Note: the PDK is modified. The flow below ran on IHP SG13G2 with a modified .lib file, in which the cells' delays, pin capacitances and power were randomly rescaled. The results are therefore not those of the original IHP SG13G2. The other PDK files (.lef, .gds, wire RC) are unchanged.

`config.mk`:
```
export PLATFORM = ihp-sg13g2
export DESIGN_NAME = fifo_threshold
export DESIGN_NICKNAME = d
export VERILOG_FILES = /design/src/rtl/fifo_pkg.sv /design/src/rtl/fifo_mem.sv /design/src/rtl/fifo_threshold.sv
export SDC_FILE = /design/constraint.sdc
export NUM_CORES = 1
export LEC_CHECK = 0
export BUFFER_PORTS_ARGS = -buffer_cell sg13g2_buf_4
export CORE_AREA = 18 18 168 171
export CTS_BUF_LIST = sg13g2_buf_4
export CTS_CLUSTER_SIZE = 8
export DETAILED_ROUTE_END_ITERATION = 8
export DIE_AREA = 0 0 186 189
export HOLD_SLACK_MARGIN = 0.05
export LIB_FILES = /design/modified/sg13g2_stdcell_typ_1p20V_25C.lib
export PLACE_DENSITY_LB_ADDON = 0.2
export SLEW_MARGIN = 20
export SYNTH_ARGS = -nofsm -noshare
export SYNTH_HDL_FRONTEND = slang
export SYNTH_SLANG_ARGS = --single-unit
export TNS_END_PERCENT = 5
```
`constraint.sdc`:
```
create_clock -name clk -period 1 [get_ports clk]
set_input_delay 0.1 -clock clk [delete_from_list [all_inputs] [get_ports clk]]
set_output_delay 0.1 -clock clk [all_outputs]
set_load 0.02 [all_outputs]
```
`src/rtl/fifo_pkg.sv`:
```
// Shared definitions for the threshold FIFO and the controller that sequences it:
// default geometry, threshold width and the controller's one-hot state encodings.
package fifo_pkg;

   localparam int FIFO_DEPTH      = 8;
   localparam int FIFO_ADDR_WIDTH = 3;
   localparam int FIFO_DATA_WIDTH = 10;
   localparam int THRESH_WIDTH    = 3;

   // The controller walks RESET -> INIT -> IDLE -> ACTIVE and enables the FIFOs in ACTIVE.
   typedef enum logic [3:0] {
      RESET  = 4'b0001,
      INIT   = 4'b0010,
      IDLE   = 4'b0100,
      ACTIVE = 4'b1000
   } ctrl_state_t;

endpackage

```
`src/rtl/fifo_mem.sv`:
```
// DEPTH x DATA_WIDTH register file: synchronous write port, asynchronous read port.
// Contents are deliberately not reset; occupancy tracking lives in the FIFO control.
module fifo_mem
   import fifo_pkg::*;
#(
   parameter int DATA_WIDTH = FIFO_DATA_WIDTH,
   parameter int DEPTH      = FIFO_DEPTH,
   parameter int ADDR_WIDTH = FIFO_ADDR_WIDTH
) (
   input  logic                  clk,
   input  logic                  write_en,
   input  logic [ADDR_WIDTH-1:0] write_addr,
   input  logic [DATA_WIDTH-1:0] write_data,
   input  logic [ADDR_WIDTH-1:0] read_addr,
   output logic [DATA_WIDTH-1:0] read_data
);

   logic [DATA_WIDTH-1:0] mem [DEPTH];

   always_ff @(posedge clk) begin
      if (write_en) begin
         mem[write_addr] <= write_data;
      end
   end

   assign read_data = mem[read_addr];

endmodule

```
`src/rtl/fifo_threshold.sv`:
```
// Single-clock FIFO with programmable almost-full / almost-empty levels and a sticky
// overflow/underflow error; occupancy is held in an explicit count register.
module fifo_threshold
   import fifo_pkg::*;
#(
   parameter int DATA_WIDTH = FIFO_DATA_WIDTH,
   parameter int DEPTH      = FIFO_DEPTH,
   parameter int ADDR_WIDTH = FIFO_ADDR_WIDTH
) (
   input  logic                    clk,
   input  logic                    reset,
   input  logic                    reset_L,
   input  logic [THRESH_WIDTH-1:0] sup_threshold,
   input  logic [THRESH_WIDTH-1:0] inf_threshold,
   input  logic                    push,
   input  logic [DATA_WIDTH-1:0]   data_in,
   input  logic                    pop,
   output logic [DATA_WIDTH-1:0]   data_out,
   output logic                    valid_out,
   output logic [ADDR_WIDTH:0]     count,
   output logic                    empty,
   output logic                    full,
   output logic                    almost_full,
   output logic                    almost_empty,
   output logic                    error
);

   localparam logic [ADDR_WIDTH:0] FULL_COUNT = (ADDR_WIDTH+1)'(DEPTH);

   logic [ADDR_WIDTH-1:0] wr_ptr;
   logic [ADDR_WIDTH-1:0] rd_ptr;
   logic [DATA_WIDTH-1:0] rd_word;
   logic                  clear;
   logic                  pop_ok;
   logic                  push_ok;
   logic                  overflow;
   logic                  underflow;

   // A pop frees a slot in the same cycle, so a full FIFO can still take a push alongside it.
   always_comb begin
      clear     = reset | ~reset_L;
      pop_ok    = pop && (count != '0);
      push_ok   = push && ((count < FULL_COUNT) || pop_ok);
      overflow  = push && (count == FULL_COUNT) && !pop_ok;
      underflow = pop && (count == '0);
   end

   fifo_mem #(
      .DATA_WIDTH (DATA_WIDTH),
      .DEPTH      (DEPTH),
      .ADDR_WIDTH (ADDR_WIDTH)
   ) u_mem (
      .clk        (clk),
      .write_en   (push_ok & ~clear),
      .write_addr (wr_ptr),
      .write_data (data_in),
      .read_addr  (rd_ptr),
      .read_data  (rd_word)
   );

   always_ff @(posedge clk) begin
      if (clear) begin
         wr_ptr    <= '0;
         rd_ptr    <= '0;
         count     <= '0;
         data_out  <= '0;
         valid_out <= 1'b0;
         error     <= 1'b0;
      end else begin
         valid_out <= pop_ok;
         if (push_ok) begin
            wr_ptr <= wr_ptr + 1'b1;
         end
         if (pop_ok) begin
            data_out <= rd_word;
            rd_ptr   <= rd_ptr + 1'b1;
         end
         if (push_ok && !pop_ok) begin
            count <= count + 1'b1;
         end else if (pop_ok && !push_ok) begin
            count <= count - 1'b1;
         end
         if (overflow || underflow) begin
            error <= 1'b1;
         end
      end
   end

   // Flags follow threshold changes immediately, so they stay combinational off count.
   assign empty        = (count == '0);
   assign full         = (count == FULL_COUNT);
   assign almost_full  = (count >= (ADDR_WIDTH+1)'(sup_threshold));
   assign almost_empty = (count <= (ADDR_WIDTH+1)'(inf_threshold));

endmodule

```
`ihp-sg13g2_excerpts/config.mk`:
```
# Some lines of ihp-sg13g2/config.mk
# A value set with ?= is a default, which the design's own settings replace.
export DONT_USE_CELLS += \
sg13g2_lgcp_1 \
sg13g2_sighold \
sg13g2_slgcp_1 \
sg13g2_dfrbp_2
export IO_PLACER_V ?= Metal2
export IO_PLACER_H ?= Metal3
export CORE_MARGIN ?= 17.5
export PLACE_DENSITY ?= 0.65
export MIN_ROUTING_LAYER    ?= Metal2
export MAX_ROUTING_LAYER    ?= Metal5
```
`ihp-sg13g2_excerpts/tech.lef`:
```
# Some lines of ihp-sg13g2/lef/sg13g2_tech.lef
LAYER Metal1
  TYPE ROUTING ;
  DIRECTION HORIZONTAL ;
  PITCH 0.42 ;
  WIDTH 0.16 ;
END Metal1
LAYER Metal2
  TYPE ROUTING ;
  DIRECTION VERTICAL ;
  PITCH 0.48 ;
  WIDTH 0.20 ;
END Metal2
LAYER Metal3
  TYPE ROUTING ;
  DIRECTION HORIZONTAL ;
  PITCH 0.42 ;
  WIDTH 0.20 ;
END Metal3
LAYER Metal4
  TYPE ROUTING ;
  DIRECTION VERTICAL ;
  PITCH 0.48 ;
  WIDTH 0.20 ;
END Metal4
LAYER Metal5
  TYPE ROUTING ;
  DIRECTION HORIZONTAL ;
  PITCH 0.42 ;
  WIDTH 0.20 ;
END Metal5
# Some lines of ihp-sg13g2/lef/sg13g2_stdcell.lef
SITE CoreSite
  CLASS CORE ;
  SIZE 0.48 BY 3.78 ;
END CoreSite
```
`ihp-sg13g2_excerpts/setRC.tcl`:
```
# Some lines of ihp-sg13g2/setRC.tcl
# kohm/um and pF/um, for estimates until the routed wires are extracted.
set_layer_rc -layer Metal2 -resistance 2.53519E-03 -capacitance 1.69121E-04
set_layer_rc -layer Metal3 -resistance 1.54329E-03 -capacitance 1.82832E-04
set_layer_rc -layer Metal4 -resistance 6.31424E-04 -capacitance 1.66454E-04
set_layer_rc -layer Metal5 -resistance 6.84051E-04 -capacitance 8.57431E-05
set_wire_rc -signal -resistance 2.07259E-03 -capacitance 1.73072E-04
set_wire_rc -clock -resistance 2.48603E-03 -capacitance 1.44812E-04
```
`ihp-sg13g2_excerpts/modified/cells.lib`:
```
/* modified .lib (not the original values) */
/* An excerpt, not the whole library; the values are the modified ones that the flow read. It holds,
   for a selection of cell families, the type with the most instances after synthesis of run 1. It
   also covers part of the worst setup path after synthesis of run 1. Some of that path's arcs have
   their delay table, with only the index points near the path's slews and loads. Where several
   tables fit an arc's edges, the slowest sets its delay; tables that set no delay on this path are
   left out. Further tables are examples, with their first few index points only. Everything else is
   left out. */
/* /design/modified/sg13g2_stdcell_typ_1p20V_25C.lib (modified) */
library (sg13g2_stdcell_typ_1p20V_25C) {
  delay_model : table_lookup;
  capacitive_load_unit (1,pf);
  leakage_power_unit : "1pW";
  time_unit : "1ns";
  voltage_unit : "1V";
  nom_voltage : 1.2;
  power_lut_template (POWER_7x7ds1) {
    variable_1 : input_transition_time;
    variable_2 : total_output_net_capacitance;
  }
  lu_table_template (TIMING_DELAY_7x7ds1) {
    variable_1 : input_net_transition;
    variable_2 : total_output_net_capacitance;
  }
  power_lut_template (passive_POWER_7x1ds1) {
    variable_1 : input_transition_time;
  }
  cell (sg13g2_a21oi_1) {
    area : 9.072;
    cell_leakage_power : 85.8578;
    pin (Y) {
      direction : "output";
      function : "!((A1*A2)+B1)";
      timing () {
        related_pin : "A1";
        timing_sense : negative_unate;
        timing_type : combinational;
        cell_rise (TIMING_DELAY_7x7ds1) {
          index_1 ("0.0186, 0.0966");
          index_2 ("0.001, 0.0234, 0.039");
          values ( \
            "0.027677, 0.105435, 0.158554", \
            "0.0428622, 0.124586, 0.177955" \
          );
        }
      }
      internal_power () {
        related_pin : "B1";
        rise_power (POWER_7x7ds1) {
          index_1 ("0.0186, 0.0966");
          index_2 ("0.001, 0.0234, 0.039");
          values ( \
            "0.00273393, 0.0032794, 0.00322908", \
            "0.00266146, 0.00297601, 0.00303457" \
          );
        }
      }
    }
    pin (A1) {
      direction : "input";
      capacitance : 0.00310434;
    }
    pin (A2) {
      direction : "input";
      capacitance : 0.00314097;
    }
    pin (B1) {
      direction : "input";
      capacitance : 0.00296464;
    }
  }
  cell (sg13g2_and2_1) {
    area : 9.072;
    cell_leakage_power : 199.535;
    pin (X) {
      direction : "output";
      function : "(A*B)";
      timing () {
        related_pin : "A";
        timing_sense : positive_unate;
        timing_type : combinational;
        cell_rise (TIMING_DELAY_7x7ds1) {
          index_1 ("0.0186, 0.0966");
          index_2 ("0.001, 0.0234");
          values ( \
            "0.052375, 0.106715", \
            "0.0778049, 0.132914" \
          );
        }
      }
    }
    pin (A) {
      direction : "input";
      capacitance : 0.00254256;
    }
    pin (B) {
      direction : "input";
      capacitance : 0.00253612;
    }
  }
  cell (sg13g2_buf_1) {
    area : 7.2576;
    cell_leakage_power : 83.8409;
    pin (X) {
      direction : "output";
      function : "A";
    }
    pin (A) {
      direction : "input";
      capacitance : 0.00181071;
    }
  }
  cell (sg13g2_buf_8) {
    area : 23.5872;
    pin (X) {
      direction : "output";
      function : "A";
      timing () {
        related_pin : "A";
        timing_sense : positive_unate;
        timing_type : combinational;
        cell_rise (TIMING_DELAY_7x7ds1) {
          index_1 ("0.0186, 0.0966, 0.174");
          index_2 ("0.001, 0.1872, 0.312");
          values ( \
            "0.0435789, 0.100395, 0.134611", \
            "0.0730692, 0.130802, 0.164902", \
            "0.0922553, 0.15152, 0.185546" \
          );
        }
      }
    }
    pin (A) {
      direction : "input";
      capacitance : 0.00685262;
    }
  }
  cell (sg13g2_dfrbpq_1) {
    area : 48.9888;
    cell_leakage_power : 515.621;
    pin (Q) {
      direction : "output";
      function : "IQ";
      timing () {
        related_pin : "CLK";
        timing_sense : non_unate;
        timing_type : rising_edge;
        cell_rise (TIMING_DELAY_7x7ds1) {
          index_1 ("0.0186, 0.0966");
          index_2 ("0.001, 0.0234, 0.039");
          values ( \
            "0.0875347, 0.124071, 0.148328", \
            "0.108574, 0.145433, 0.169755" \
          );
        }
      }
    }
    pin (CLK) {
      direction : "input";
      capacitance : 0.00224344;
      internal_power () {
        rise_power (passive_POWER_7x1ds1) {
          index_1 ("0.0186, 0.0966, 0.174");
          values ( \
            "0.0132562, 0.0127926, 0.0128243" \
          );
        }
      }
    }
    pin (D) {
      direction : "input";
      capacitance : 0.00114989;
    }
    pin (RESET_B) {
      direction : "input";
      capacitance : 0.00412019;
    }
    ff (IQ,IQN) {
      clear : "RESET_B'";
      clocked_on : "CLK";
      next_state : "D";
    }
  }
  cell (sg13g2_inv_1) {
    area : 5.4432;
    cell_leakage_power : 86.9444;
    pin (Y) {
      direction : "output";
      function : "!(A)";
      timing () {
        related_pin : "A";
        timing_sense : negative_unate;
        timing_type : combinational;
        cell_rise (TIMING_DELAY_7x7ds1) {
          index_1 ("0.0186, 0.0966, 0.174");
          index_2 ("0.001, 0.0234");
          values ( \
            "0.0119275, 0.0492402", \
            "0.0231034, 0.0738798", \
            "0.0286864, 0.0933974" \
          );
        }
      }
    }
    pin (A) {
      direction : "input";
      capacitance : 0.0031542;
    }
  }
  cell (sg13g2_mux2_1) {
    area : 18.144;
    cell_leakage_power : 384.289;
    pin (X) {
      direction : "output";
      function : "(!S*A0)+(S*A1)";
      timing () {
        related_pin : "S";
        timing_sense : negative_unate;
        timing_type : combinational;
        when : "(A0 * !A1)";
        cell_fall (TIMING_DELAY_7x7ds1) {
          index_1 ("0.0186, 0.0966, 0.174");
          index_2 ("0.001, 0.0234, 0.039");
          values ( \
            "0.127518, 0.188309, 0.221546", \
            "0.158233, 0.218957, 0.252306", \
            "0.177805, 0.238421, 0.271907" \
          );
        }
      }
      internal_power () {
        related_pin : "S";
        rise_power (POWER_7x7ds1) {
          index_1 ("0.0186, 0.0966, 0.174");
          index_2 ("0.001, 0.0234, 0.039");
          values ( \
            "0.0100752, 0.0104977, 0.0105282", \
            "0.00997383, 0.0103749, 0.0104397", \
            "0.0099392, 0.0102617, 0.01033" \
          );
        }
      }
    }
    pin (A0) {
      direction : "input";
      capacitance : 0.00297519;
    }
    pin (A1) {
      direction : "input";
      capacitance : 0.00308653;
    }
    pin (S) {
      direction : "input";
      capacitance : 0.00540383;
    }
  }
  cell (sg13g2_nand2b_1) {
    area : 9.072;
    cell_leakage_power : 186.496;
    pin (Y) {
      direction : "output";
      function : "!(!A_N*B)";
    }
    pin (A_N) {
      direction : "input";
      capacitance : 0.00244398;
    }
    pin (B) {
      direction : "input";
      capacitance : 0.00329765;
    }
  }
  cell (sg13g2_nand2b_2) {
    area : 14.5152;
    pin (Y) {
      direction : "output";
      function : "!(!A_N*B)";
      timing () {
        related_pin : "A_N";
        timing_sense : positive_unate;
        timing_type : combinational;
        cell_rise (TIMING_DELAY_7x7ds1) {
          index_1 ("0.0186, 0.0966, 0.174");
          index_2 ("0.001, 0.0468");
          values ( \
            "0.0407402, 0.081738", \
            "0.0643884, 0.105763", \
            "0.0803652, 0.122419" \
          );
        }
      }
    }
    pin (A_N) {
      direction : "input";
      capacitance : 0.00239765;
    }
    pin (B) {
      direction : "input";
      capacitance : 0.00612107;
    }
  }
  cell (sg13g2_nand4_1) {
    area : 10.8864;
    pin (Y) {
      direction : "output";
      function : "!(A*B*C*D)";
      timing () {
        related_pin : "D";
        timing_sense : negative_unate;
        timing_type : combinational;
        cell_fall (TIMING_DELAY_7x7ds1) {
          index_1 ("0.0186, 0.0966");
          index_2 ("0.001, 0.0234");
          values ( \
            "0.0497738, 0.156534", \
            "0.0652764, 0.173991" \
          );
        }
      }
    }
    pin (A) {
      direction : "input";
      capacitance : 0.00312942;
    }
    pin (B) {
      direction : "input";
      capacitance : 0.00328127;
    }
    pin (C) {
      direction : "input";
      capacitance : 0.00330169;
    }
    pin (D) {
      direction : "input";
      capacitance : 0.00326928;
    }
  }
  cell (sg13g2_nor2b_1) {
    area : 9.072;
    cell_leakage_power : 204.505;
    pin (Y) {
      direction : "output";
      function : "!(A+!B_N)";
    }
    pin (A) {
      direction : "input";
      capacitance : 0.00251419;
    }
    pin (B_N) {
      direction : "input";
      capacitance : 0.0019487;
    }
  }
  cell (sg13g2_nor3_2) {
    area : 16.3296;
    pin (Y) {
      direction : "output";
      function : "!(A+B+C)";
      timing () {
        related_pin : "C";
        timing_sense : negative_unate;
        timing_type : combinational;
        cell_rise (TIMING_DELAY_7x7ds1) {
          index_1 ("0.0966, 0.174");
          index_2 ("0.001, 0.0468, 0.078");
          values ( \
            "0.0618794, 0.251727, 0.374502", \
            "0.0745741, 0.278969, 0.401693" \
          );
        }
      }
    }
    pin (A) {
      direction : "input";
      capacitance : 0.00495333;
    }
    pin (B) {
      direction : "input";
      capacitance : 0.00494655;
    }
    pin (C) {
      direction : "input";
      capacitance : 0.00479179;
    }
  }
  cell (sg13g2_o21ai_1) {
    area : 9.072;
    cell_leakage_power : 96.2464;
    pin (Y) {
      direction : "output";
      function : "!((A1+A2)*B1)";
      timing () {
        related_pin : "A1";
        timing_sense : negative_unate;
        timing_type : combinational;
        cell_rise (TIMING_DELAY_7x7ds1) {
          index_1 ("0.0186, 0.0966");
          index_2 ("0.001, 0.0234, 0.039");
          values ( \
            "0.0407733, 0.136412, 0.2019", \
            "0.0581625, 0.15618, 0.22184" \
          );
        }
      }
    }
    pin (A1) {
      direction : "input";
      capacitance : 0.0028321;
    }
    pin (A2) {
      direction : "input";
      capacitance : 0.0028061;
    }
    pin (B1) {
      direction : "input";
      capacitance : 0.00269609;
    }
  }
  cell (sg13g2_or3_1) {
    area : 12.7008;
    cell_leakage_power : 113.388;
    pin (X) {
      direction : "output";
      function : "(A+B+C)";
      timing () {
        related_pin : "A";
        timing_sense : positive_unate;
        timing_type : combinational;
        cell_rise (TIMING_DELAY_7x7ds1) {
          index_1 ("0.0186, 0.0966, 0.174");
          index_2 ("0.001, 0.0234");
          values ( \
            "0.0426072, 0.08725", \
            "0.0695917, 0.114495", \
            "0.0879377, 0.133562" \
          );
        }
      }
    }
    pin (A) {
      direction : "input";
      capacitance : 0.00246452;
    }
    pin (B) {
      direction : "input";
      capacitance : 0.00240125;
    }
    pin (C) {
      direction : "input";
      capacitance : 0.00228293;
    }
  }
  cell (sg13g2_tiehi) {
    area : 7.2576;
    cell_leakage_power : 77.2279;
    pin (L_HI) {
      direction : "output";
      function : "1";
    }
  }
  cell (sg13g2_xor2_1) {
    area : 14.5152;
    cell_leakage_power : 192.21;
    pin (X) {
      direction : "output";
      function : "(A^B)";
      timing () {
        related_pin : "A";
        timing_sense : non_unate;
        timing_type : combinational;
        cell_rise (TIMING_DELAY_7x7ds1) {
          index_1 ("0.0186, 0.0966");
          index_2 ("0.001, 0.0234");
          values ( \
            "0.0452192, 0.146814", \
            "0.0672515, 0.172301" \
          );
        }
      }
    }
    pin (A) {
      direction : "input";
      capacitance : 0.00488348;
    }
    pin (B) {
      direction : "input";
      capacitance : 0.00436527;
    }
  }
}
```
The following results are with the modified .lib, not the original.
# [Yosys cells after proc, flatten, opt, wreduce, memory -nomap -nowiden]
# Memory sizes are Yosys's and may differ from the RTL's. A register that Yosys moved wholly into a read port is not among the register bits.
# Index checks and enable logic that the tools add are counted.
[word_totals] elab_cells=36 n_memories=1 ff_bits=12 out_inout_bits=20 latchBits=0 romBits=0 ram_bits=80
[memory_table] name="u_mem.mem" words=8 word_bits=10 read_ports=1 rd_clocked_by_memory_dff=1 write_ports=1 line_no="fifo_mem.sv:18" source="logic [DATA_WIDTH-1:0] mem [DEPTH];"
[classes] div_mod_pow=0 n_lt_le_gt_ge=3 n_mux=4 bitwise=4 multipliers=0 shifts=0 eq_ne=1 reduce_logical=14 n_addsub=4
[op_table] operator="4-bit two-way mux" count=2
[op_table] operator="1-bit logical AND" count=7
[op_table] operator="3-bit by 1-bit adder with 3-bit output (second input constant)" count=2
[op_table] operator="4-bit by 1-bit adder with 4-bit output (second input constant)" count=1
[op_table] operator="4-bit == test (second input constant)" count=1
[op_table] operator="4-bit by 3-bit >= comparator with 1-bit output" count=1
[op_table] operator="4-bit by 3-bit less-or-equal comparator with 1-bit output" count=1
[op_table] operator="4-bit zero test" count=1
[op_table] operator="4-bit < comparator (second input constant)" count=1
[op_table] operator="4-bit nonzero test" count=1
[op_table] operator="4-bit by 1-bit subtractor with 4-bit output (second input constant)" count=1
[op_table] operator="1-bit zero test" count=2
[op_table] operator="1-bit logical OR" count=2
[op_table] operator="1-bit two-way mux" count=2
[op_table] operator="1-bit inverter" count=2
[op_table] operator="2-bit nonzero test" count=1
[op_table] operator="1-bit AND" count=1
[op_table] operator="1-bit bitwise OR" count=1

# [Longest topological paths before layout]
# Gate-level depths: netlist of run 1.
[logic_depth] depth_word=8 mapped_depth=8 ltp_nobuf=4

# [Hierarchy]
# From an unflattened synthesis of run 1, not the netlist that was laid out.
[hier_totals] cells_unflattened=367 hier_area_um2=9178.9
[by_module_without_submodules] mod="fifo_mem" n_inst=1 cells_each=230 area_each_um2=6758.6
[by_module_without_submodules] mod="fifo_threshold" n_inst=1 cells_each=137 area_each_um2=2420.3

# [Worst setup path before layout of run 1]
# OpenSTA, ideal clock, no wires.
[synth_path] kind="input to register" from="input pop" to="memory u_mem.mem[1][0] in the netlist's numbering" t_arrival_ns=0.656 required_time_ns=0.932 slack_ns=0.276 path_stages=6 path_buffers=2 cell_sequence="buf_8 nand2b_2 nand4_1 nor3_2 buf_8 mux2_1"
[synth_via] elab_chain_len=6
[synth_rtl] element="start, declared" line_no="fifo_threshold.sv:17" source="input logic pop,"
[synth_rtl] element="1-bit logical AND" line_no="fifo_threshold.sv:42" source="pop_ok = pop && (count != '0);"
[synth_rtl] element="1-bit logical OR" line_no="fifo_threshold.sv:43" source="push_ok = push && ((count < FULL_COUNT) || pop_ok);"
[synth_rtl] element="1-bit logical AND" line_no="fifo_threshold.sv:43"
[synth_rtl] element="1-bit AND" line_no="fifo_threshold.sv:54" source=".write_en (push_ok & ~clear),"
[synth_rtl] element="1-bit two-way mux" line_no="fifo_mem.sv:21" source="if (write_en) begin"
[synth_rtl] element="1-bit two-way mux (not written as such)" line_no="fifo_mem.sv:22" source="mem[write_addr] <= write_data;"
[synth_rtl] element="end, declared" line_no="fifo_mem.sv:18"
# Every way passes these cells.

# [Worst setup path after layout of run 1]
[layout_path] from="input reset" to="memory u_mem.mem[1][1] in the netlist's numbering"
[layout_via] elab_chain_len=5
[layout_rtl] element="start, declared" line_no="fifo_threshold.sv:11" source="input logic reset,"
[layout_rtl] element="1-bit bitwise OR" line_no="fifo_threshold.sv:41" source="clear = reset | ~reset_L;"
[layout_rtl] element="1-bit inverter" line_no="fifo_threshold.sv:54"
[layout_rtl] element="1-bit AND" line_no="fifo_threshold.sv:54"
[layout_rtl] element="1-bit two-way mux" line_no="fifo_mem.sv:21"
[layout_rtl] element="1-bit two-way mux (not written as such)" line_no="fifo_mem.sv:22"
# Every way passes these cells.

# [The excerpt's cells in the synthesized netlist of run 1]
[synth_cells_by_type] cell_type="dfrbpq_1" count=102 total_area_um2=4996.9
[synth_cells_by_type] cell_type="mux2_1" count=81 total_area_um2=1469.7
[synth_cells_by_type] cell_type="a21oi_1" count=27 total_area_um2=244.9
[synth_cells_by_type] cell_type="buf_1" count=26 total_area_um2=188.7
[synth_cells_by_type] cell_type="nor2b_1" count=15 total_area_um2=136.1
[synth_cells_by_type] cell_type="o21ai_1" count=11 total_area_um2=99.8
[synth_cells_by_type] cell_type="nand2b_1" count=7 total_area_um2=63.5
[synth_cells_by_type] cell_type="nand4_1" count=6 total_area_um2=65.3
[synth_cells_by_type] cell_type="buf_8" count=5 total_area_um2=117.9
[synth_cells_by_type] cell_type="inv_1" count=5 total_area_um2=27.2
[synth_cells_by_type] cell_type="xor2_1" count=4 total_area_um2=58.1
[synth_cells_by_type] cell_type="or3_1" count=3 total_area_um2=38.1
[synth_cells_by_type] cell_type="and2_1" count=2 total_area_um2=18.1
[synth_cells_by_type] cell_type="nor3_2" count=1 total_area_um2=16.3
[synth_cells_by_type] cell_type="nand2b_2" count=1 total_area_um2=14.5
[synth_cells_by_type] cell_type="tiehi" count=1 total_area_um2=7.3
[synth_cells_by_type] cell_type="types not in the excerpt (16)" count=74 total_area_um2=1302.6
[synth_cells_by_type] cell_type="all cells" count=371 total_area_um2=8865.0

# [Slew, load and delay along the worst setup path after synthesis of run 1]
# OpenSTA, ideal clock, no wires.
[synth_launch] kind="input to register" input_arrival_ns=0.1000
[synth_path_arcs] cell_type="buf_8" arc="A->X" edge_in_out="rise->rise" in_slew_ns=0.0000 load_pF=0.0224 arc_delay_ns=0.0431 out_arrival_ns=0.1431
[synth_path_arcs] cell_type="nand2b_2" arc="A_N->Y" edge_in_out="rise->rise" in_slew_ns=0.0186 load_pF=0.0170 arc_delay_ns=0.0550 out_arrival_ns=0.1981
[synth_path_arcs] cell_type="nand4_1" arc="D->Y" edge_in_out="rise->fall" in_slew_ns=0.0311 load_pF=0.0197 arc_delay_ns=0.1418 out_arrival_ns=0.3399
[synth_path_arcs] cell_type="nor3_2" arc="C->Y" edge_in_out="fall->rise" in_slew_ns=0.1478 load_pF=0.0070 arc_delay_ns=0.0963 out_arrival_ns=0.4362
[synth_path_arcs] cell_type="buf_8" arc="A->X" edge_in_out="rise->rise" in_slew_ns=0.0878 load_pF=0.0545 arc_delay_ns=0.0863 out_arrival_ns=0.5225
[synth_path_arcs] cell_type="mux2_1" arc="S->X" edge_in_out="rise->fall" in_slew_ns=0.0334 load_pF=0.0012 arc_delay_ns=0.1338 out_arrival_ns=0.6563
[synth_path_end] t_arrival_ns=0.6563 required_time_ns=0.9323 slack_ns=0.2760

The following results are with the modified .lib, not the original.
==> results of run 1 <==
-- state kept, by name, indices dropped and copies added (netlist names) --
| register | count |
|---|---|
| error | 1 |
| count | 4 |
| valid_out | 1 |
| data_out | 10 |
| rd_ptr | 3 |
| u_mem.mem | 80 |
| wr_ptr | 3 |
-- how the worst max path moves through the flow --
stage	endpoint	depth (start not counted)	start	slack [ps]
finish	u_mem.mem[1][1]$_DFFE_PP_	7	reset	40
global route	u_mem.mem[2][7]$_DFFE_PP_	7	reset	4
floorplan	u_mem.mem[1][0]$_DFFE_PP_	6	pop	280
global placement	u_mem.mem[2][1]$_DFFE_PP_	6	reset_L	10
CTS	u_mem.mem[2][7]$_DFFE_PP_	7	reset	0.8
detailed placement	u_mem.mem[2][7]$_DFFE_PP_	6	reset_L	20
-- critical path, stage by stage --
cell and delay (ps):
dlygate4sd3_1 280, buf_4 60, nor2b_2 70, nand4_1 160
nor3_2 110, buf_1 150, mux2_1 170
-- power breakdown --
group          total [mW]  switching [mW]  internal (mW)
registers            7.03          0.0804           6.95
clock network        2.11           0.802           1.31
logic               0.681           0.223          0.458
-- stage by stage --
step | total power [mW] | instances | util, %
2_1_floorplan | 7.581 | 472 | -
4_1_cts | 9.849 | 541 | 46.39
5_1_grt | 10.09 | 550 | 47.11
3_3_place_gp | 7.738 | 511 | 44.44
6_report | 9.821 | 550 | 47.11
3_5_place_dp | 7.746 | 511 | 44.44
-- logic make-up (layout without fill, tap and decap cells) --
family	count (synthesis)	after routing	synth area share, %
flops	102	102	56.37
buf+inv	47	125	5.199
other cells	1	102	0.08187
simple gates	68	68	7.163
xor+xnor	6	6	0.9824
mux	101	101	25.17
compound gates	46	46	5.034
-- layout by cell type (no fill, tap or decap) --
cell type	n
buf_1	29
or3_1	3
nand3_1	3
o21ai_1	11
nor3_1	3
buf_2	10
and2_1	2
inv_1	5
a21oi_1	27
nor2_2	4
nor2_1	14
xor2_1	4
nand3b_1	1
mux2_1	81
a21o_1	2
buf_4	69
nand2_1	4
dfrbpq_1	102
nor3_2	1
xnor2_1	2
nor2b_2	1
mux4_1	20
nand4_1	6
or4_1	1
nor2b_1	15
dlygate4sd3_1	12
a221oi_1	3
or2_1	2
a22oi_1	3
nand2b_2	1
nand2b_1	7
tiehi	102
-- metal layers --
layer | vias to the layer above | track usage, % | routed length [um]
Metal1 | 1665 | - | -
Metal2 | 1359 | 13.73 | 7762
Metal3 | 30 | 9.749 | 6572
Metal4 | 0 | 0.08711 | 133
Metal5 | - | 0 | 0
-- final cells by class --
| type | instances | area [um^2] |
|---|---|---|
| clock buffers | 27 | 391.9 |
| repair buffers | 93 | 1107 |
| fillers | 1284 | 11980 |
| flip-flops and latches | 102 | 4997 |
| multi-input cells | 221 | 3404 |
| inverters | 5 | 27.22 |
| tie cells | 102 | 740.3 |
-- timing repair --
item                                    4_1_cts  5_1_grt
resized for setup                             0        4
setup buffers                                 0        0
endpoints found under the hold margin         4       25
endpoints found under the setup margin        0       17
hold buffers                                  3        9
==> out/qor.yml, run 1 <==
drt:
  ant_nets: 0
  via_per_inst: 5.553
  drtPass1Iterations: 4
  drt-wirelength-per-cell_um: 26.31
  num_vias: 3054
  drt_iter0_drc: 93
  routed_wl_mm: 14.47
  drc: 0
floorplan:
  ios: 41
  tapCellCount: 0
  rows: 40
  core_area_um2: 22640
  die_height_um: 189
  die_area_um2: 35150
  die_x_um: 186
  initial_utilization_pct: 39.15
finish:
  final_nets: 563
  syn2layout_area_growth_pct: 20.32
  drive_above_1_share_pct: 15.64
  fin_area_um2: 10670
  antennaDiodeCount: 0
logic_synthesis:
  synthCells: 371
  synth-main-ff-cell: "dfrbpq_1"
  synth_top_cell_by_area: "dfrbpq_1"
  synth_area_um2: 8865
  yosys-top-cells-count: "dfrbpq_1, mux2_1, a21oi_1, buf_1, mux4_1"
  synth_top_area_share_pct: 56.37
  netlist_top_cells_area: "dfrbpq_1, mux2_1, mux4_1, a21oi_1, buf_1"
  yosysWarnings: 1
  seq_area_frac_synth_pct: 56.37
  synth_most_common_cell: "dfrbpq_1"
  synth_cell_types: 32
  syn_avg_cell_area_um2: 23.90
  synth-seq-cells: 102
status:
  violations: "fanout limit"
  outcome: "finished, violations left"
sta:
  maxSlewViolCount: 0
  tightest_slew_ps: 213.7
  fin_tns_setup_ps: 0
  timing.fmax_mhz: 1044
  fin_skew_ps: 5.530
  layout_setup_ws_ps: 41.80
  hold_viol_final: 0
  slew_headroom_pct: 91.48
  rsz0062_at_grt: "false"
  period_minus_slack_ps: 958.2
  period_share_pct: 95.82
  drv_fanout: 1
  setup_viol: 0
  hold_slack_ps: 67.88
setup_path:
  r2r_end: "data_out[5]$_SDFFE_PP0P_"
  r2r_cells: 5
  worst-r2r-setup-slack_ps: 170
  cp-end-kind: "flip-flop"
  reg2reg_from: "rd_ptr[1]$_SDFFE_PP0P_"
  start_kind: "input pin"
  critPathKind: "input pin to flip-flop"
  crit_arrival_ps: 1100
  cp.required_ps: 1140
  critical_path.max_fanout: 5
cts:
  clk_path_buf_depth: 2
  clkSlewWorstSetupHoldPaths_ps: 40
  cts_tree: "done"
  numCtsBuffers: 17
  clock_latency_ps: 210
  cts_root_buf: "buf_4"
  numClockSinks: 102
  htreeDepth: 4
placed_design:
  place_hpwl_mm: 10.87
  dp_slack_ps: 21.73
  gp_congestion: 0.4522
  io_buffers: 40
  placed_cell_area_um2: 10060
min_path:
  worstHoldStart: "push"
  holdPathStages: 4
  min_to: "wr_ptr[2]$_SDFFE_PP0P_"
  min_path_type: "input pin to flip-flop"
grt:
  track_usage_pct: 5.804
  grt_max_degree: 17
  grt_pass1_wl_mm: 22.90
  grt_pass1_vias: 3345
  antenna_found_initial: 0
  gr-total-overflow: 0
flow_run:
  maxCapViolCount: 0
power_and_ir_drop:
  power.density_nw_per_um2: 920.7
  irDropWorstVdd_v: 0.009548
  p_leak_nw: 1041
(Power assumes the default switching activity.)
==> inputs of run 2 (changes only) <==
- ABC_AREA: default -> 1
- CORE_AREA: 18 18 168 171 -> 18 18 170 173
- DIE_AREA: 0 0 186 189 -> 0 0 188 191
The following results are with the modified .lib, not the original.
==> run 2 against run 1 <==
Against the previous run:
- core utilization fell by 0.64 points
- die area rose by 2.1%
- clock power is essentially flat
- clock skew grew 1.4 ps
- sequential cell count is the same
- largest power group unchanged
- sequential share of layout area about the same
- wire length is 19% higher
- the flow still finishes with violations (fanout limit)
==> out/qor.yml, run 2 <==
status:
  outcome: "finished, violations left"
  violations: "fanout limit"
setup_path:
  r2r_cells: 6
  critPathKind: "input pin to flip-flop"
  cp-end-kind: "flip-flop"
  cp.required_ps: 1150
  r2r_end: "u_mem.mem[5][2]$_DFFE_PP_"
  crit_slowest_cell: "dlygate4sd3_1"
  critical_path.max_fanout: 7
  crit_arrival_ps: 1050
  worst-r2r-setup-slack_ps: 200
  reg2reg_from: "count[3]$_SDFFE_PP0P_"
  slowest_delay_ps: 270
  crit_chain: "dlygate4sd3_1 > buf_4 > inv_1 > a21oi_2 > nand2_2 > inv_4 > nand4_1 > buf_1 > o21ai_1"
  start_kind: "input pin"
logic_synthesis:
  yosys-top-cells-count: "nand2_1, dfrbpq_1, o21ai_1, nand2b_1, nand3_1"
  syn_avg_cell_area_um2: 15.72
  synth_top_cell_by_area: "dfrbpq_1"
  synth-main-ff-cell: "dfrbpq_1"
  synth_top_area_share_pct: 55.38
  synth_area_um2: 9023
  synthCells: 574
  netlist_top_cells_area: "dfrbpq_1, nand2_1, o21ai_1, nand2b_1, nand3_1"
  synth-seq-cells: 102
  seq_area_frac_synth_pct: 55.38
  synth_cell_types: 25
  synth_most_common_cell: "nand2_1"
  yosysWarnings: 1
min_path:
  holdPathStages: 3
  min_path_type: "input pin to flip-flop"
  min_to: "u_mem.mem[2][8]$_DFFE_PP_"
  worstHoldStart: "data_in[8]"
grt:
  track_usage_pct: 6.629
  grt_max_degree: 17
  grt_pass1_wl_mm: 26.99
  grt_pass1_vias: 4227
  antenna_found_initial: 0
  gr-total-overflow: 0
finish:
  antennaDiodeCount: 0
  final_nets: 759
  largest_register: "u_mem.mem"
  reg_top3: "u_mem.mem (80), data_out (10), count (4)"
  syn2layout_area_growth_pct: 18.10
  fin_area_um2: 10660
  layout_common_cells: "nand2_1, dfrbpq_1, tiehi, o21ai_1, buf_4"
  drive_above_1_share_pct: 11.93
  largest_reg_flops: 80
  mostFrequentLayoutCell: "nand2_1"
drt:
  routed_wl_mm: 17.17
  drt_iter0_drc: 191
  metal2_length_mm: 8.342
  drc: 0
  ant_nets: 0
  routed.top_layer: "Metal4"
  drt-wirelength-per-cell_um: 23.02
  drtPass1Iterations: 4
  metal4_length_um: 376
  via_per_inst: 5.414
  wl_metal3_mm: 8.454
  num_vias: 4039
power_and_ir_drop:
  irDropWorstVdd_v: 0.005215
  p_leak_nw: 1027
  power.density_nw_per_um2: 952.2
  fin_total_pwr_mw: 10.15
cts:
  clock_latency_ps: 220
  numCtsBuffers: 17
  cts_root_buf: "buf_4"
  clkSlewWorstSetupHoldPaths_ps: 40
  clk_path_buf_depth: 2
  htreeDepth: 4
  cts_tree: "done"
  numClockSinks: 102
sta:
  hold_viol_final: 0
  maxSlewViolCount: 0
  fin_skew_ps: 6.948
  slew_headroom_pct: 89.33
  period_minus_slack_ps: 906.8
  period_share_pct: 90.68
  hold_slack_ps: 69.80
  fin_tns_setup_ps: 0
  timing.fmax_mhz: 1103
  rsz0062_at_grt: "false"
  drv_fanout: 1
  tightest_slew_ps: 267.5
  setup_viol: 0
floorplan:
  ios: 41
  die_height_um: 191
  tapCellCount: 0
  rows: 40
  core_area_um2: 22930
  die_area_um2: 35910
  die_x_um: 188
  initial_utilization_pct: 39.34
flow_run:
  maxCapViolCount: 0
placed_design:
  place_hpwl_mm: 13.13
  gp_congestion: 0.5037
  placed_cell_area_um2: 10180
  io_buffers: 40
[run 2: changes by cell type after synthesis, moves of 11 or more]
cell | previous run | this run
buf_1 | 26 | 8
buf_2 | 6 | 17
inv_1 | 5 | 38
mux2_1 | 81 | 0
mux4_1 | 20 | 0
nand2_1 | 4 | 153
nand2b_1 | 7 | 43
nand3_1 | 3 | 42
nand4_1 | 6 | 21
nor2_1 | 15 | 3
nor2b_1 | 15 | 0
o21ai_1 | 11 | 91
[run 2: worst max path at each step]
| stage | slack, ps | start | cells past startpoint | end |
|---|---|---|---|---|
| finish | 90 | pop | 9 | u_mem.mem[5][2]$_DFFE_PP_ |
| global route | 60 | pop | 9 | u_mem.mem[5][7]$_DFFE_PP_ |
| CTS | 110 | push | 9 | u_mem.mem[5][2]$_DFFE_PP_ |
| detailed placement | 160 | pop | 8 | u_mem.mem[5][2]$_DFFE_PP_ |
| global placement | 170 | pop | 10 | u_mem.mem[6][7]$_DFFE_PP_ |
| floorplan | 250 | count[3]$_SDFFE_PP0P_ | 6 | error$_SDFFE_PP0P_ |
[run 2: logic make-up (layout without fill, tap and decap cells)]
family	after synthesis	in the layout	share of synthesized area, %
compound gates	114	114	11.68
simple gates	274	274	25.16
flops	102	102	55.38
buf+inv	83	154	7.702
other cells	1	102	0.08043
[run 2: timing repair]
item | in CTS | in global routing
resized for setup | 0 | 0
hold buffers | 3 | 2
setup buffers | 0 | 0
endpoints found under the hold margin | 4 | 3
[run 2: worst max-delay path, delay by kind of cell]
| family | cells | cell delay (ps) |
|---|---|---|
| buffers and inverters | 5 | 540 |
| and+or+nand+nor | 2 | 270 |
| AOI/OAI and AO/OA | 2 | 150 |
[run 2: report_power, final]
part,internal [mW],switching [mW],total (mW)
clock network,1.30,0.797,2.10
registers,7.07,0.109,7.18
logic,0.458,0.411,0.869
total,8.83,1.32,10.1
[run 2: routing by layer]
metal,track usage (%),up-vias
Metal5,0,-
Metal2,15.13,1803
Metal1,-,2189
Metal3,11.68,47
Metal4,0.08798,0
[run 2: metrics by stage]
step | cells | util (%) | worst slack, ps
after CTS | 744 | 46.32 | 111.9
after floorplan | 675 | - | 249.9
final | 746 | 46.46 | 93.20
after global placement | 714 | 44.40 | 171.0
after global routing | 746 | 46.46 | 60.32
after detailed placement | 714 | 44.40 | 161.9
[run 2: cell type report]
| cell class | instances | area [um^2] |
|---|---|---|
| sequential | 102 | 4997 |
| clock buffer | 27 | 391.9 |
| timing repair buffer | 84 | 956.2 |
| inverter | 43 | 246.8 |
| fill | 1418 | 12280 |
| multi-input combinational | 388 | 3324 |
| tie | 102 | 740.3 |
==> inputs of run 3 (changes only) <==
- CORE_AREA: 18 18 170 173 -> 18 18 177 180
- DIE_AREA: 0 0 188 191 -> 0 0 195 198
- SETUP_SLACK_MARGIN: default -> 0.4
- SYNTH_HIERARCHICAL: default -> 1
The following results are with the modified .lib, not the original.
==> run 3 against run 2 <==
Against the previous run:
- the run still ends with fanout limit unresolved
- area after synthesis up 9.9%
- worst hold slack worse by 4.0 ps
- clock-buffer cell count unchanged
- register-to-register slack improved by 98 ps
- first-iteration DRC count up 14%
- core utilization fell by 0.23 points
- wire length up 1.9%
- synthesized cell count grew 15%
- critical path depth did not move
==> out/qor.yml, run 3 <==
drt:
  num_vias: 4426
  drt-wirelength-per-cell_um: 20.31
  routed_wl_mm: 17.49
  metal4_length_um: 244
  drtPass1Iterations: 4
  ant_nets: 0
  wl_metal3_mm: 8.108
  via_per_inst: 5.141
  drc: 0
  metal2_length_mm: 9.138
  drt_iter0_drc: 217
sta:
  rsz0062_at_grt: "true"
  slew_headroom_pct: 91.22
  setup_viol: 0
  timing.fmax_mhz: 1425
  layout_setup_ws_ps: 298.0
  period_minus_slack_ps: 702.0
  fin_skew_ps: 6.604
  maxSlewViolCount: 0
  period_share_pct: 70.20
  tightest_slew_ps: 220.1
  drv_fanout: 1
  fin_tns_setup_ps: 0
  hold_viol_final: 0
  hold_slack_ps: 65.82
power_and_ir_drop:
  swShare_pct: 13.16
  p_switching_mw: 1.334
  pwr-share-seq_pct: 69.7
  combPwrFrac_pct: 9.4
  p_leak_nw: 1144
  irDropWorstVdd_v: 0.01389
  fin_total_pwr_mw: 10.14
  power.density_nw_per_um2: 871.8
  p_int_mw: 8.802
  p_clk_share_pct: 20.9
grt:
  grt_pass1_vias: 4521
  grt_pass1_wl_mm: 27.78
  grt_max_degree: 17
  antenna_found_initial: 0
  gr-total-overflow: 0
  track_usage_pct: 6.286
setup_path:
  cp.required_ps: 1150
  start_kind: "flip-flop"
  crit_arrival_ps: 850
  critPathKind: "flip-flop to flip-flop"
  cp-end-kind: "flip-flop"
  critical_path.max_fanout: 6
finish:
  fill_cells: 1549
  layout_common_cells: "nand2_1, o21ai_1, tiehi, dfrbpq_1, inv_1"
  final_util_pct: 46.23
  syn2layout_area_growth_pct: 17.28
  instances_no_fill: 861
  antennaDiodeCount: 0
  drive_above_1_share_pct: 17.42
  final_nets: 874
  largest_reg_flops: 80
  largest_register: "u_mem/mem"
  multi_input_area_um2: 3749
  fin_area_um2: 11630
  reg_top3: "u_mem/mem (80), data_out (10), count (4)"
  mostFrequentLayoutCell: "nand2_1"
  regArea_um2: 5008
logic_synthesis:
  yosys-top-cells-count: "nand2_1, o21ai_1, dfrbpq_1, inv_1, a21oi_1"
  synth_area_um2: 9914
  synth_most_common_cell: "nand2_1"
  synth_top_area_share_pct: 50.40
  synth_top_cell_by_area: "dfrbpq_1"
  netlist_top_cells_area: "dfrbpq_1, nand2_1, o21ai_1, inv_1, nand2_2"
  seq_area_frac_synth_pct: 50.40
  synth-main-ff-cell: "dfrbpq_1"
  synth_cell_types: 22
  syn_avg_cell_area_um2: 15.00
  synthCells: 661
  yosysWarnings: 4
  synth-seq-cells: 102
cts:
  clock_latency_ps: 220
  cts_tree: "done"
  cts_root_buf: "buf_4"
  numCtsBuffers: 17
  htreeDepth: 4
  numClockSinks: 102
  clk_path_buf_depth: 2
  clkSlewWorstSetupHoldPaths_ps: 40
floorplan:
  tapCellCount: 0
  die_area_um2: 38610
  ios: 41
  rows: 42
  die_height_um: 198
  initial_utilization_pct: 39.42
  die_x_um: 195
  core_area_um2: 25150
status:
  violations: "fanout limit"
  outcome: "finished, violations left"
placed_design:
  gp_congestion: 0.5089
  io_buffers: 40
  placedCellCount: 806
  place_hpwl_mm: 13.28
  dp_slack_ps: 147.2
  placed_cell_area_um2: 10810
min_path:
  min_path_type: "input pin to flip-flop"
flow_run:
  maxCapViolCount: 0
run 3: path summary, 6_finish.rpt:
kind / from / end / slack [ps] / cells past startpoint
max: count[2]$_SDFFE_PP0P_ / error$_SDFFE_PP0P_ / 300 / 9
min: pop / valid_out$_SDFF_PP0_ / 70 / 5
max reg2reg: count[2]$_SDFFE_PP0P_ / error$_SDFFE_PP0P_ / 300 / 9
min reg2reg: data_out[5]$_SDFFE_PP0P_ / data_out[5]$_SDFFE_PP0P_ / 160 / 2
run 3: layout make-up:
| class | count | area share (%) |
|---|---|---|
| timing repair buffer | 111 | 11.03 |
| inverter | 80 | 3.917 |
| clock buffer | 27 | 3.371 |
| multi-input combinational | 439 | 32.24 |
| sequential | 102 | 43.07 |
| tie | 102 | 6.367 |
run 3: layer usage:
| metal | track usage, % | part of all wire, % | vias to the layer above |
|---|---|---|---|
| Metal1 | - | - | 2437 |
| Metal2 | 14.96 | 52 | 1950 |
| Metal3 | 10.55 | 46 | 39 |
| Metal4 | 0.1623 | 1.4 | 0 |
| Metal5 | 0 | 0 | - |
run 3: cell families after synthesis:
kind of cell / Yosys count / synth area share [%]
AND/OR/NAND/NOR: 290 / 23.59
flip-flops: 102 / 50.40
other: 2 / 0.1464
buffers and inverters: 118 / 12.02
AO/OA/AOI/OAI: 149 / 13.84
run 3: repair_timing:
| action | CTS | global route |
|---|---|---|
| setup endpoints to repair | 90 | 90 |
| resized for setup | 25 | 16 |
| pin swaps | 3 | 3 |
| hold buffers | 4 | 7 |
| hold endpoints to repair | 4 | 10 |
| setup buffers | 11 | 6 |
run 3: power by group through the flow:
stage	Clock, mW	Combinational [mW]	Sequential (mW)
final	2.12	0.955	7.07
after global routing	2.34	1.06	7.07
after CTS	2.18	0.909	7.06
after detailed placement	0	0.876	7.13
after global placement	0	0.868	7.13
after floorplan	0	0.649	7.12
run 3: critical path: stages (launching register included):
cell      delay, ps
dfrbpq_2        120
nor4_2          140
buf_1            70
buf_1            50
buf_1            40
buf_1            40
buf_1            50
nand2_1          30
a21o_1           70
a21oi_2          30
